## src/rtl/button_step_arbiter.sv

```systemverilog
// button_step_arbiter: turns the two raw DE10-Lite push-buttons (KEY[0] = up,
// KEY[1] = down, active-low) into single count-step requests for the counter.
// Each key is synchronised and debounced, and a press becomes a one-cycle event.
// Each event sets a one-deep pending flag for its direction. An output slot then
// presents one step at a time over a valid/ready handshake.
// Optional auto-repeat while a key is held: define BUTTON_AUTOREPEAT_EN.
module button_step_arbiter #(
    parameter int DEBOUNCE_CYCLES = 500000,
    parameter int REPEAT_DELAY    = 25000000,
    parameter int REPEAT_PERIOD   = 5000000
) (
    input  logic       MAX10_CLK1_50,
    input  logic       RESET_N,
    input  logic [1:0] KEY,
    input  logic       step_ready,
    output logic       step_valid,
    output logic       step_up,
    output logic [7:0] drop_cnt
);

    localparam int DW = (DEBOUNCE_CYCLES > 1) ? $clog2(DEBOUNCE_CYCLES) : 1;
    localparam logic [DW-1:0] DEB_LAST = DW'(DEBOUNCE_CYCLES - 1);

    // Refuse configurations that the counters below cannot represent.
    if (DEBOUNCE_CYCLES < 1 || REPEAT_DELAY < 1 || REPEAT_PERIOD < 1) begin : g_bad_cfg
        $error("button_step_arbiter: cycle parameters must be at least 1");
    end

    logic [1:0]    sync1;
    logic [1:0]    sync2;
    logic [1:0]    deb;
    logic [1:0]    deb_d;
    logic [DW-1:0] deb_cnt [2];
    logic [1:0]    press;
    logic [1:0]    rpt_fire;

    logic       inc_pend;
    logic       dec_pend;
    logic       last_up;
    logic       inc_ev;
    logic       dec_ev;
    logic       slot_free;
    logic       load;
    logic       tie;
    logic       grant_up;
    logic       take_inc;
    logic       take_dec;
    logic       drop_inc;
    logic       drop_dec;
    logic [1:0] drop_add;
    logic [8:0] drop_sum;
    logic [7:0] drop_next;

    // Two-flop synchroniser per key; released (1) is the safe reset level.
    always_ff @(posedge MAX10_CLK1_50 or negedge RESET_N) begin
        if (!RESET_N) begin
            sync1 <= 2'b11;
            sync2 <= 2'b11;
        end else begin
            sync1 <= KEY;
            sync2 <= sync1;
        end
    end

    // Debouncer: accept a new level only after DEBOUNCE_CYCLES straight mismatches.
    always_ff @(posedge MAX10_CLK1_50 or negedge RESET_N) begin
        if (!RESET_N) begin
            deb   <= 2'b11;
            deb_d <= 2'b11;
            for (int k = 0; k < 2; k++) begin
                deb_cnt[k] <= '0;
            end
        end else begin
            deb_d <= deb;
            for (int k = 0; k < 2; k++) begin
                if (sync2[k] == deb[k]) begin
                    deb_cnt[k] <= '0;
                end else if (deb_cnt[k] == DEB_LAST) begin
                    deb[k]     <= sync2[k];
                    deb_cnt[k] <= '0;
                end else begin
                    deb_cnt[k] <= deb_cnt[k] + DW'(1);
                end
            end
        end
    end

    // Press pulse: debounced level has just gone from released to pressed.
    always_comb begin
        press = deb_d & ~deb;
    end

`ifdef BUTTON_AUTOREPEAT_EN
    localparam int RPT_MAX = (REPEAT_DELAY > REPEAT_PERIOD) ? REPEAT_DELAY : REPEAT_PERIOD;
    localparam int RW = $clog2(RPT_MAX + 1);
    localparam logic [RW-1:0] RD_LAST = RW'(REPEAT_DELAY - 1);
    localparam logic [RW-1:0] RP_LAST = RW'(REPEAT_PERIOD - 1);

    typedef enum logic [1:0] {
        RPT_IDLE   = 2'd0,
        RPT_DELAY  = 2'd1,
        RPT_REPEAT = 2'd2
    } rpt_state_t;

    rpt_state_t    rpt_state [2];
    logic [RW-1:0] rpt_cnt   [2];

    // Repeat event on the last cycle of the delay or of each period, only while still held.
    always_comb begin
        rpt_fire = 2'b00;
        for (int k = 0; k < 2; k++) begin
            if (!deb[k]) begin
                case (rpt_state[k])
                    RPT_DELAY:  rpt_fire[k] = (rpt_cnt[k] == RD_LAST);
                    RPT_REPEAT: rpt_fire[k] = (rpt_cnt[k] == RP_LAST);
                    default:    rpt_fire[k] = 1'b0;
                endcase
            end else begin
                rpt_fire[k] = 1'b0;
            end
        end
    end

    // Per-key repeat FSM; a debounced release returns it to idle silently.
    always_ff @(posedge MAX10_CLK1_50 or negedge RESET_N) begin
        if (!RESET_N) begin
            for (int k = 0; k < 2; k++) begin
                rpt_state[k] <= RPT_IDLE;
                rpt_cnt[k]   <= '0;
            end
        end else begin
            for (int k = 0; k < 2; k++) begin
                if (deb[k]) begin
                    rpt_state[k] <= RPT_IDLE;
                    rpt_cnt[k]   <= '0;
                end else begin
                    case (rpt_state[k])
                        RPT_IDLE: begin
                            if (press[k]) begin
                                rpt_state[k] <= RPT_DELAY;
                            end else begin
                                rpt_state[k] <= RPT_IDLE;
                            end
                            rpt_cnt[k] <= '0;
                        end
                        RPT_DELAY: begin
                            if (rpt_cnt[k] == RD_LAST) begin
                                rpt_state[k] <= RPT_REPEAT;
                                rpt_cnt[k]   <= '0;
                            end else begin
                                rpt_cnt[k] <= rpt_cnt[k] + RW'(1);
                            end
                        end
                        RPT_REPEAT: begin
                            if (rpt_cnt[k] == RP_LAST) begin
                                rpt_cnt[k] <= '0;
                            end else begin
                                rpt_cnt[k] <= rpt_cnt[k] + RW'(1);
                            end
                        end
                        default: begin
                            rpt_state[k] <= RPT_IDLE;
                            rpt_cnt[k]   <= '0;
                        end
                    endcase
                end
            end
        end
    end
`else
    // Without auto-repeat only the press itself produces an event.
    always_comb begin
        rpt_fire = 2'b00;
    end
`endif

    // Arbitration: a tie goes opposite to the previous tie winner; drops count events hitting a full flag.
    always_comb begin
        inc_ev    = press[0] | rpt_fire[0];
        dec_ev    = press[1] | rpt_fire[1];
        slot_free = ~step_valid | step_ready;
        load      = slot_free & (inc_pend | dec_pend);
        tie       = inc_pend & dec_pend;
        grant_up  = tie ? ~last_up : inc_pend;
        take_inc  = load & grant_up;
        take_dec  = load & ~grant_up;
        drop_inc  = inc_ev & inc_pend & ~take_inc;
        drop_dec  = dec_ev & dec_pend & ~take_dec;
        drop_add  = {1'b0, drop_inc} + {1'b0, drop_dec};
        drop_sum  = {1'b0, drop_cnt} + {7'd0, drop_add};
        if (drop_sum[8]) begin
            drop_next = 8'd255;
        end else begin
            drop_next = drop_sum[7:0];
        end
    end

    // Pending flags, output slot, tie memory and drop counter.
    always_ff @(posedge MAX10_CLK1_50 or negedge RESET_N) begin
        if (!RESET_N) begin
            inc_pend   <= 1'b0;
            dec_pend   <= 1'b0;
            step_valid <= 1'b0;
            step_up    <= 1'b0;
            last_up    <= 1'b0;
            drop_cnt   <= 8'd0;
        end else begin
            inc_pend <= (inc_pend & ~take_inc) | inc_ev;
            dec_pend <= (dec_pend & ~take_dec) | dec_ev;
            if (load) begin
                step_valid <= 1'b1;
                step_up    <= grant_up;
            end else if (slot_free) begin
                step_valid <= 1'b0;
            end else begin
                step_valid <= step_valid;
            end
            if (load && tie) begin
                last_up <= grant_up;
            end else begin
                last_up <= last_up;
            end
            drop_cnt <= drop_next;
        end
    end

endmodule

```

## config.mk

```make
export PLATFORM = asap7
export DESIGN_NAME = button_step_arbiter
export DESIGN_NICKNAME = d
export VERILOG_FILES = /design/src/rtl/button_step_arbiter.sv
export SDC_FILE = /design/constraint.sdc
export NUM_CORES = 1
export LEC_CHECK = 0
export ABC_AREA = 0
export BUFFER_PORTS_ARGS = -buffer_cell BUFx4_ASAP7_75t_R
export CAP_MARGIN = 20
export CORE_ASPECT_RATIO = 1.75
export CORE_MARGIN = 1.2
export CORE_UTILIZATION = 36
export CORNER = BC
export CTS_CLUSTER_DIAMETER = 40
export DETAILED_ROUTE_END_ITERATION = 16
export SLEW_MARGIN = 20
export SYNTH_ARGS = -nofsm -noshare
export SYNTH_HDL_FRONTEND = slang
export SYNTH_SLANG_ARGS = --single-unit
```

## constraint.sdc

```tcl
# times in ps, capacitances in fF
create_clock -name MAX10_CLK1_50 -period 540 [get_ports MAX10_CLK1_50]
set_input_delay 108 -clock MAX10_CLK1_50 [delete_from_list [all_inputs] [get_ports MAX10_CLK1_50]]
set_output_delay 108 -clock MAX10_CLK1_50 [all_outputs]
set_load 1 [all_outputs]
```

==> results of run 1 <==
[area by class of cell]
cell class	count	area share
clock buffers	15	0.03176
inverters	36	0.03090
multi-input cells	171	0.3588
well taps	104	0.05951
flip-flops and latches	59	0.4389
clock inverters	1	0.001431
repair buffers	14	0.02804
tie cells	59	0.05064
[worst reg2reg max path: stages, from the launching register on]
cell and delay [ps]:
DFFASRHQNx1 43, OR2x2 25, OA21x2 17, NOR2x1 10, AND3x1 24, FAx1 31, OR4x1 43, OR3x1 38
OR3x1 33, NAND2x1 13
[cell families (layout without fill, tap and decap cells)]
family	Yosys count	count (layout)	synth area share
AO/OA/AOI/OAI	42	42	0.1250
XOR/XNOR	11	11	0.04121
adder cells (fa/ha/maj)	1	1	0.004768
buffers and inverters	42	66	0.04939
flip-flops	59	59	0.5225
other	1	59	0.001022
AND/OR/NAND/NOR	117	117	0.2561
[path summary, 6_finish.rpt]
kind	from	to	slack, ps	cells past startpoint
setup / recovery	step_ready	drop_cnt[1]	217	10
hold / removal	sync1[1]	sync2[1]	32	1
setup reg to reg	step_valid	drop_cnt[1]	250	9
hold reg to reg	sync1[1]	sync2[1]	32	1
max in group asynchronous	RESET_N	deb[1]	394	1
min in group asynchronous	RESET_N	deb_cnt[31]	77	1
[through the flow]
step	instance area, um^2	util
after floorplan	45.34	-
after global placement	49.27	0.4303
after detailed placement	49.27	0.4303
after CTS	50.96	0.4451
after global routing	50.96	0.4451
final	50.96	0.4451
[per-layer routing]
metal	up-vias	part of all wire	global-route usage
M5	0	0.028	0.02125
M7	-	0	0
M1	1021	-	-
M6	0	0	0
M2	1536	0.36	0.09884
M3	104	0.55	0.1078
M4	15	0.063	0.01821
[flip-flops by register name, summed over array words and instances, names as in the netlist]
signal	count
deb_cnt	38
drop_cnt	8
deb	2
deb_d	2
sync1	2
sync2	2
dec_pend	1
inc_pend	1
last_up	1
step_up	1
step_valid	1
[cells in the final DEF (no fill, tap or decap), types with 3 or more instances in the layout]
cell | synthesis | layout
DFFASRHQNx1 | 59 | 59
TIEHIx1 | 1 | 59
INVx1 | 36 | 36
AND3x1 | 28 | 28
BUFx4 | 0 | 23
NAND2x1 | 22 | 22
OR3x1 | 20 | 20
OAI21x1 | 12 | 12
OR4x1 | 10 | 10
AO21x1 | 9 | 9
AND2x2 | 9 | 9
OR2x2 | 8 | 8
OR5x1 | 7 | 7
XOR2x2 | 7 | 7
OA21x2 | 6 | 6
NOR2x1 | 6 | 6
AO31x2 | 6 | 6
OA211x2 | 5 | 5
NOR3x1 | 4 | 4
XNOR2x2 | 4 | 4
BUFx2 | 3 | 4
AOI21x1 | 3 | 3
[Yosys cell counts (all sizes together)]
cell	count
DFFASRHQN	59
INV	36
AND3	28
NAND2	22
OR3	22
OAI21	12
OR4	10
AND2	9
AO21	9
OR2	9
OR5	7
XOR2	7
AO31	6
BUF	6
NOR2	6
OA21	6
OA211	5
NOR3	4
XNOR2	4
AOI21	3
FA	1
OA31	1
TIEHI	1
[report_power, final]
group          internal (mW)  leakage (nW)  switching, mW
Combinational        0.00698          15.5         0.0109
Sequential             0.106          6.25        0.00385
Clock                 0.0705          1.29         0.0572
==> impl_metrics.ini, run 1 <==
[setup_path]
critical-path-max-stage-delay_ps = 42
arrival_ps = 354
end_kind = register
cp.required_ps = 570
cp.buffers_inverters = 1
path_common_cell = OR3x1
worstPathCellList = BUFx4, OR2x2, OA21x2, NOR2x1, AND3x1, FAx1, OR4x1, OR3x1, OR3x1, NAND2x1
critPathLaunchType = primary input
slowest_stage = OR4x1
cp_max_fo = 6
path_class = primary input to register
path_delay_family = simple AND/OR/NAND/NOR gates

[power_and_ir_drop]
vdd.ir_drop.worst_mv = 1.093
power_mw = 0.2552
p_leak_nw = 23.04
p_per_area_nw_per_um2 = 5007

[finish]
area_delta_synth_final_pct = 19.04
stdcell_count = 459
ff_latch_area_um2 = 22.37
drive_gt1_frac = 0.2225
n_antenna_cell = 0
fin_nets = 356
nFillCells = 610
multi_input_area_um2 = 18.28

[timing]
fin_setup_tns_ps = 0
setup_slack_ps = 216.7
hold_ws_ps = 32.13
fmax_mhz = 3093
hold_viol = 0
period_share = 0.5987
slew_headroom = 0.5932
rsz0062_at_grt = no
slew_viol_final = 0
finalSetupViolations = 0
period_minus_slack_ps = 323.3
worstMarginPinSlew_ps = 130.2
fin_skew_ps = 2.863

[detailed_routing]
wl_m2_um = 247
wire_per_inst_um = 1.497
dr_wl_m4_um = 43
drt-initial-drc-count = 70
routed_wl_um = 687
ant_nets = 0
num_vias = 2676
route.m3.wl_um = 376
drc = 0
drtPass1Iterations = 4
vias_per_cell = 5.830

[synth]
ys_ff_latch = 59
yosysUniqueCellTypes = 28
syn_area_um2 = 42.81
synthTopCellsByArea = DFFASRHQNx1 52%, AND3x1 5.7%, NAND2x1 4.5%, OR3x1 4.1%, INVx1 3.7%
ys_seq_area_frac = 0.5225
synth_area_leader_cell = DFFASRHQNx1
syn_avg_cell_area_um2 = 0.1568
synth_cells = 273
netlist.area_leader.share = 0.5225
yosysWarnings = 1

[run]
drv_cap = 0

[global_routing]
grt_usage = 0.05060
grt-ovfl-total = 0
grt_first_pass_wirelength_um = 1162
grt_pass1_vias = 2596
grt_max_degree = 60

[clocking]
clock-sinks = 59
cts_setup_buffers = 0
htree_levels = 3
path_clk_slew_ps = 14
cts-root-buf = BUFx4
cts_hold_buf = 0
cts_tree = done
clk_path_buf_depth = 2
numCtsBuffers = 9
cts-resized-gates = 0
clkLatencyLatePin_ps = 45

[die]
start_util = 0.3739
die_h_um = 16.83
io-pin-count = 15
fp-row-count = 52
core-area_um2 = 114.5
chipWidth_um = 10.64
die-area_um2 = 179.1

[min_path]
hp-class = register to register

[placement]
gp_congestion = 0.5248
hpwl_um = 485.2
dp.cells = 443
dp_slack_ps = 171.7
portBuffers = 14

[status]
status = finished clean
(Power assumes the default switching activity.)
==> inputs of run 2 (changes only) <==
--- a/config.mk
+++ b/config.mk
@@ -5,7 +5,7 @@
 export SDC_FILE = /design/constraint.sdc
 export NUM_CORES = 1
 export LEC_CHECK = 0
-export ABC_AREA = 0
+export ABC_AREA = 1
 export BUFFER_PORTS_ARGS = -buffer_cell BUFx4_ASAP7_75t_R
 export CAP_MARGIN = 20
 export CORE_ASPECT_RATIO = 1.75
==> constraint.sdc (replaced) <==
# times in ps, capacitances in fF
create_clock -name MAX10_CLK1_50 -period 272 [get_ports MAX10_CLK1_50]
set_input_delay 54.4 -clock MAX10_CLK1_50 [delete_from_list [all_inputs] [get_ports MAX10_CLK1_50]]
set_output_delay 54.4 -clock MAX10_CLK1_50 [all_outputs]
set_load 1 [all_outputs]
==> impl_metrics.ini, run 2 <==
[timing]
slew_viol_final = 0
period_minus_slack_ps = 269.3
finalSetupViolations = 0
fin_setup_tns_ps = 0
worstMarginPinSlew_ps = 132.2
fmax_mhz = 3713
hold_viol = 0
period_share = 0.9901
slew_headroom = 0.5868
rsz0062_at_grt = yes
fin_skew_ps = 3.200

[synth]
ys_seq_area_frac = 0.5008
netlist.area_leader.share = 0.5008
synth_comb_area_leader = simple AND/OR/NAND/NOR gates
synth_area_leader_cell = DFFASRHQNx1
yosysUniqueCellTypes = 29
yosysWarnings = 1
synthTopCellsByCount = 60 x INVx1, 59 x DFFASRHQNx1, 42 x NAND2x1, 31 x AND3x1, 24 x NOR2x1
synth.most_common_cell = INVx1
syn_avg_cell_area_um2 = 0.1418
synthAdderAreaFrac = 0.004571
yosys.area_share.xor_xnor = 0.01796
syn_area_um2 = 44.66
synth_compound_area_frac = 0.08325
synthFlopType = DFFASRHQNx1
synth_cells = 315
async_reset_ff_frac = 1.000
ys_ff_latch = 59
yosys.area_share.simple = 0.3199
synthTopCellsByArea = DFFASRHQNx1 50%, NAND2x1 8.2%, AND3x1 6.1%, INVx1 5.9%, NOR2x1 4.7%

[setup_path]
cp.required_ps = 314
slowest_stage = DFFASRHQNx1
cp_max_fo = 6
critPathLaunchType = register
path_class = register to register
critical-path-max-stage-delay_ps = 50
cp.buffers_inverters = 1
path_depth = 14
end_kind = register
path_delay_family = simple AND/OR/NAND/NOR gates
rr_worst_depth = 14
arrival_ps = 311
worstPathCellList = NOR2x2, INVx2, OA21x2, AND2x4, NOR2x2, AND3x1, FAx1, NOR2x1, NAND2x1, NOR2x1, NAND2x1, NOR2x1, AND3x4, AO21x1
path_common_cell = NOR2x1

[global_routing]
grt_first_pass_wirelength_um = 1202
grt-ovfl-total = 0
grt_max_degree = 60
grt_usage = 0.04927
grt_pass1_vias = 2833

[die]
io-pin-count = 15
fp-row-count = 54
chipWidth_um = 10.82
core-area_um2 = 122.0
start_util = 0.3660
die-area_um2 = 185.4
die_h_um = 17.13

[clocking]
clk_path_buf_depth = 2
cts_hold_buf = 0
path_clk_slew_ps = 15
cts_tree = done
clock-sinks = 59
cts-root-buf = BUFx4
numCtsBuffers = 9
clkLatencyLatePin_ps = 46
htree_levels = 3

[placement]
gp_congestion = 0.5073
dp.cells = 496
hpwl_um = 497.1
portBuffers = 14

[power_and_ir_drop]
clkPwrFrac = 0.535
power_frac_comb = 0.084
vdd.ir_drop.worst_mv = 2.560
power.internal_mw = 0.4015
p_leak_nw = 26.00
p_per_area_nw_per_um2 = 10190
seq_power_share = 0.381
p_switching_mw = 0.1543
swShare = 0.2776

[finish]
area_delta_synth_final_pct = 22.10
n_antenna_cell = 0
top_register = deb_cnt
drive_gt1_frac = 0.2255
largest_register_ffs = 38
top_regs = deb_cnt: 38 flops, drop_cnt: 8 flops
fin_nets = 409
stdcell_count = 516
final_cell_mix = 59 x INVx1, 59 x DFFASRHQNx1, 59 x TIEHIx1, 42 x NAND2x1, 30 x AND3x1
final_util = 0.4468

[min_path]
hp-class = primary input to register
whs_path_depth = 1

[status]
status = finished clean

[detailed_routing]
drt-initial-drc-count = 92
vias_per_cell = 5.238
num_vias = 2703
drtPass1Iterations = 2
ant_nets = 0
routed_wl_um = 661
drc = 0
wire_per_inst_um = 1.281

[run]
drv_cap = 0
run 2: cell count changes in the layout (fill, tap and decap cells not counted), moves of 8 or more:
cell | before | now
NOR2x2 | 0 | 11
INVx1 | 36 | 59
NAND2x1 | 22 | 42
OR3x1 | 20 | 0
AO21x1 | 9 | 17
NOR2x1 | 6 | 22
run 2: worst register-to-register path, stage by stage, from the launching register on:
cell and delay [ps]:
DFFASRHQNx1 50, NOR2x2 13, INVx2 7, OA21x2 18
AND2x4 16, NOR2x2 7, AND3x1 15, FAx1 23
NOR2x1 16, NAND2x1 14, NOR2x1 12, NAND2x1 14
NOR2x1 16, AND3x4 28, AO21x1 17
run 2: cell families after synthesis:
logic type / Yosys count
flops: 59
fa+ha+maj: 1
other cells: 1
buf+inv: 68
simple gates: 144
compound gates: 37
xor+xnor: 5
run 2: power groups by stage:
stage                     registers, mW  logic (mW)  clock network (mW)
after floorplan                   0.217      0.0302                   0
after global placement            0.217      0.0462                   0
after detailed placement          0.217      0.0463                   0
after CTS                         0.212      0.0464               0.302
after global routing              0.212      0.0502               0.314
final                             0.212      0.0467               0.297
run 2: final timing paths:
| check | start | end | slack [ps] |
|---|---|---|---|
| min reg2reg | sync1[1] | sync2[1] | 30 |
| max | step_valid | drop_cnt[5] | 3 |
| max reg2reg | step_valid | drop_cnt[5] | 3 |
| min in group asynchronous | RESET_N | drop_cnt[7] | 19 |
| max in group asynchronous | RESET_N | sync1[0] | 184 |
| min | KEY[0] | sync1[0] | 12 |
run 2: cell type report:
type / count / area [um^2]
clock buffers: 14 / 1.866
clock inverters: 2 / 0.1604
fillers: 650 / 67.51
inverters: 66 / 3.062
multi-input cells: 187 / 19.30
flip-flops and latches: 59 / 22.37
well taps: 108 / 3.149
tie cells: 59 / 2.581
repair buffers: 21 / 2.041
run 2: per-layer routing:
layer | part of all wire | routed length (um) | global-route usage
M7 | 0 | 0 | 0
M6 | 0 | 0 | 0
M5 | 0.023 | 15 | 0.01790
M4 | 0.056 | 37 | 0.01788
M3 | 0.57 | 376 | 0.1086
M2 | 0.35 | 231 | 0.09350
run 2: stage by stage:
step	hold WS, ps	instance area (um^2)	worst slack (ps)	power, mW
2_1_floorplan	28.61	47.50	1.452	0.2471
3_3_place_gp	31.52	52.15	-20.61	0.2632
3_5_place_dp	31.84	52.15	-24.71	0.2636
4_1_cts	10.89	54.35	1.285	0.5606
5_1_grt	8.591	54.53	-8.117	0.5760
6_report	12.27	54.53	2.703	0.5559
run 2: repair_timing:
item | in CTS | in global routing
cloned | 0 | 0
setup buffers | 2 | 2
gates resized for setup | 0 | 0
pin swaps | 3 | 5
hold endpoints to repair | 0 | 0
endpoints found under the setup margin | 7 | 7
==> inputs of run 3 (changes only) <==
--- a/config.mk
+++ b/config.mk
@@ -7,14 +7,15 @@
 export LEC_CHECK = 0
 export ABC_AREA = 1
 export BUFFER_PORTS_ARGS = -buffer_cell BUFx4_ASAP7_75t_R
-export CAP_MARGIN = 20
 export CORE_ASPECT_RATIO = 1.75
 export CORE_MARGIN = 1.2
 export CORE_UTILIZATION = 36
 export CORNER = BC
+export CTS_BUF_LIST = BUFx4_ASAP7_75t_R BUFx8_ASAP7_75t_R BUFx16f_ASAP7_75t_R
 export CTS_CLUSTER_DIAMETER = 40
 export DETAILED_ROUTE_END_ITERATION = 16
 export SLEW_MARGIN = 20
 export SYNTH_ARGS = -nofsm -noshare
 export SYNTH_HDL_FRONTEND = slang
 export SYNTH_SLANG_ARGS = --single-unit
+export TNS_END_PERCENT = 10
==> impl_metrics.ini, run 3 (synthesis results as in run 2) <==
[placement]
gp_congestion = 0.5086
hpwl_um = 508.5
dp_slack_ps = -26.59
dp.cells = 498
placed_cell_area_um2 = 52.04
portBuffers = 14

[finish]
ff_latch_area_um2 = 22.37
final_cell_mix = 60 x INVx1, 59 x DFFASRHQNx1, 59 x TIEHIx1, 42 x NAND2x1, 30 x AND3x1
fin_area_um2 = 53.70
n_antenna_cell = 0
final_common_cell = INVx1
stdcell_count = 514
final_util = 0.4400
drive_gt1_frac = 0.2167
fin_nets = 407
largest_register_ffs = 38
nFillCells = 651
top_register = deb_cnt
area_delta_synth_final_pct = 20.24
top_regs = deb_cnt: 38 flops, drop_cnt: 8 flops
multi_input_area_um2 = 19.25

[global_routing]
grt_usage = 0.04916
grt_first_pass_wirelength_um = 1182
grt_pass1_vias = 2795
grt_max_degree = 60
grt-ovfl-total = 0

[die]
io-pin-count = 15
die-area_um2 = 185.4
chipWidth_um = 10.82
die_h_um = 17.13
core-area_um2 = 122.0
fp-row-count = 54
start_util = 0.3660

[timing]
fmax_mhz = 3683
fin_setup_tns_ps = 0
worstMarginPinSlew_ps = 112.7
period_minus_slack_ps = 271.5
hold_ws_ps = 11.37
period_share = 0.9982
slew_viol_final = 0
fin_skew_ps = 2.949
slew_headroom = 0.6478
finalSetupViolations = 0
rsz0062_at_grt = yes
hold_viol = 0
setup_slack_ps = 0.4814

[clocking]
path_clk_slew_ps = 16
cts_tree = done
cts_setup_buffers = 0
clk_path_buf_depth = 2
clkLatencyLatePin_ps = 46
cts-root-buf = BUFx4
htree_levels = 3
numCtsBuffers = 9
clock-sinks = 59

[detailed_routing]
drc = 0
num_vias = 2719
vias_per_cell = 5.290
wire_per_inst_um = 1.319
drt-initial-drc-count = 52
ant_nets = 0
routed_wl_um = 678
drtPass1Iterations = 2

[status]
status = finished clean

[setup_path]
path_class = register to register
end_kind = register
arrival_ps = 314
cp_max_fo = 3
critPathLaunchType = register
cp.required_ps = 315

[power_and_ir_drop]
power_mw = 0.4802
p_per_area_nw_per_um2 = 8942
p_leak_nw = 25.05
vdd.ir_drop.worst_mv = 2.396

[run]
drv_cap = 0

[min_path]
hp-class = primary input to register
-- run 3: layout make-up --
type                    instances  area share
multi-input cells             187      0.3584
well taps                     108     0.05865
clock buffers                   9     0.01711
flip-flops and latches         59      0.4165
clock inverters                 7    0.009775
tie cells                      59     0.04806
inverters                      66     0.05675
repair buffers                 19     0.03475
-- run 3: worst max-delay path: stages (launching register included) --
cell,delay (ps)
DFFASRHQNx1,46
NOR2x1,15
INVx1,11
OA21x2,19
AND2x4,15
NOR2x2,7
AND3x1,14
FAx1,22
NOR2x1,15
NAND2x1,17
NOR2x1,13
NAND2x1,14
NOR2x1,15
BUFx3,17
OA21x2,12
AO21x1,15
-- run 3: worst paths after layout --
kind / slack (ps) / startpoint / to / cells past startpoint
hold reg to reg: 31 / sync1[0] / sync2[0] / 1
max in group asynchronous: 191 / RESET_N / sync1[1] / 1
setup reg to reg: 0.5 / step_valid / drop_cnt[6] / 15
setup / recovery: 0.5 / step_valid / drop_cnt[6] / 15
min in group asynchronous: 27 / RESET_N / drop_cnt[7] / 1
hold / removal: 11 / KEY[0] / sync1[0] / 1
-- run 3: per-layer routing --
layer / part of all wire / wire length, um / global-route usage
M3: 0.57 / 386 / 0.1086
M5: 0.028 / 19 / 0.02091
M2: 0.35 / 240 / 0.09288
M7: 0 / 0 / 0
M4: 0.047 / 32 / 0.01475
M6: 0 / 0 / 0
-- run 3: report_power, final --
| part | internal (mW) | total (mW) | switching, mW |
|---|---|---|---|
| logic | 0.0171 | 0.0460 | 0.0289 |
| registers | 0.206 | 0.211 | 0.00513 |
| clock network | 0.0918 | 0.223 | 0.131 |
-- run 3: what timing repair did --
action                                  CTS  global route
gates resized for setup                   2             1
endpoints found under the setup margin    7             7
pin swaps                                 2             2
endpoints found under the hold margin     0             0
hold buffers                              0             0
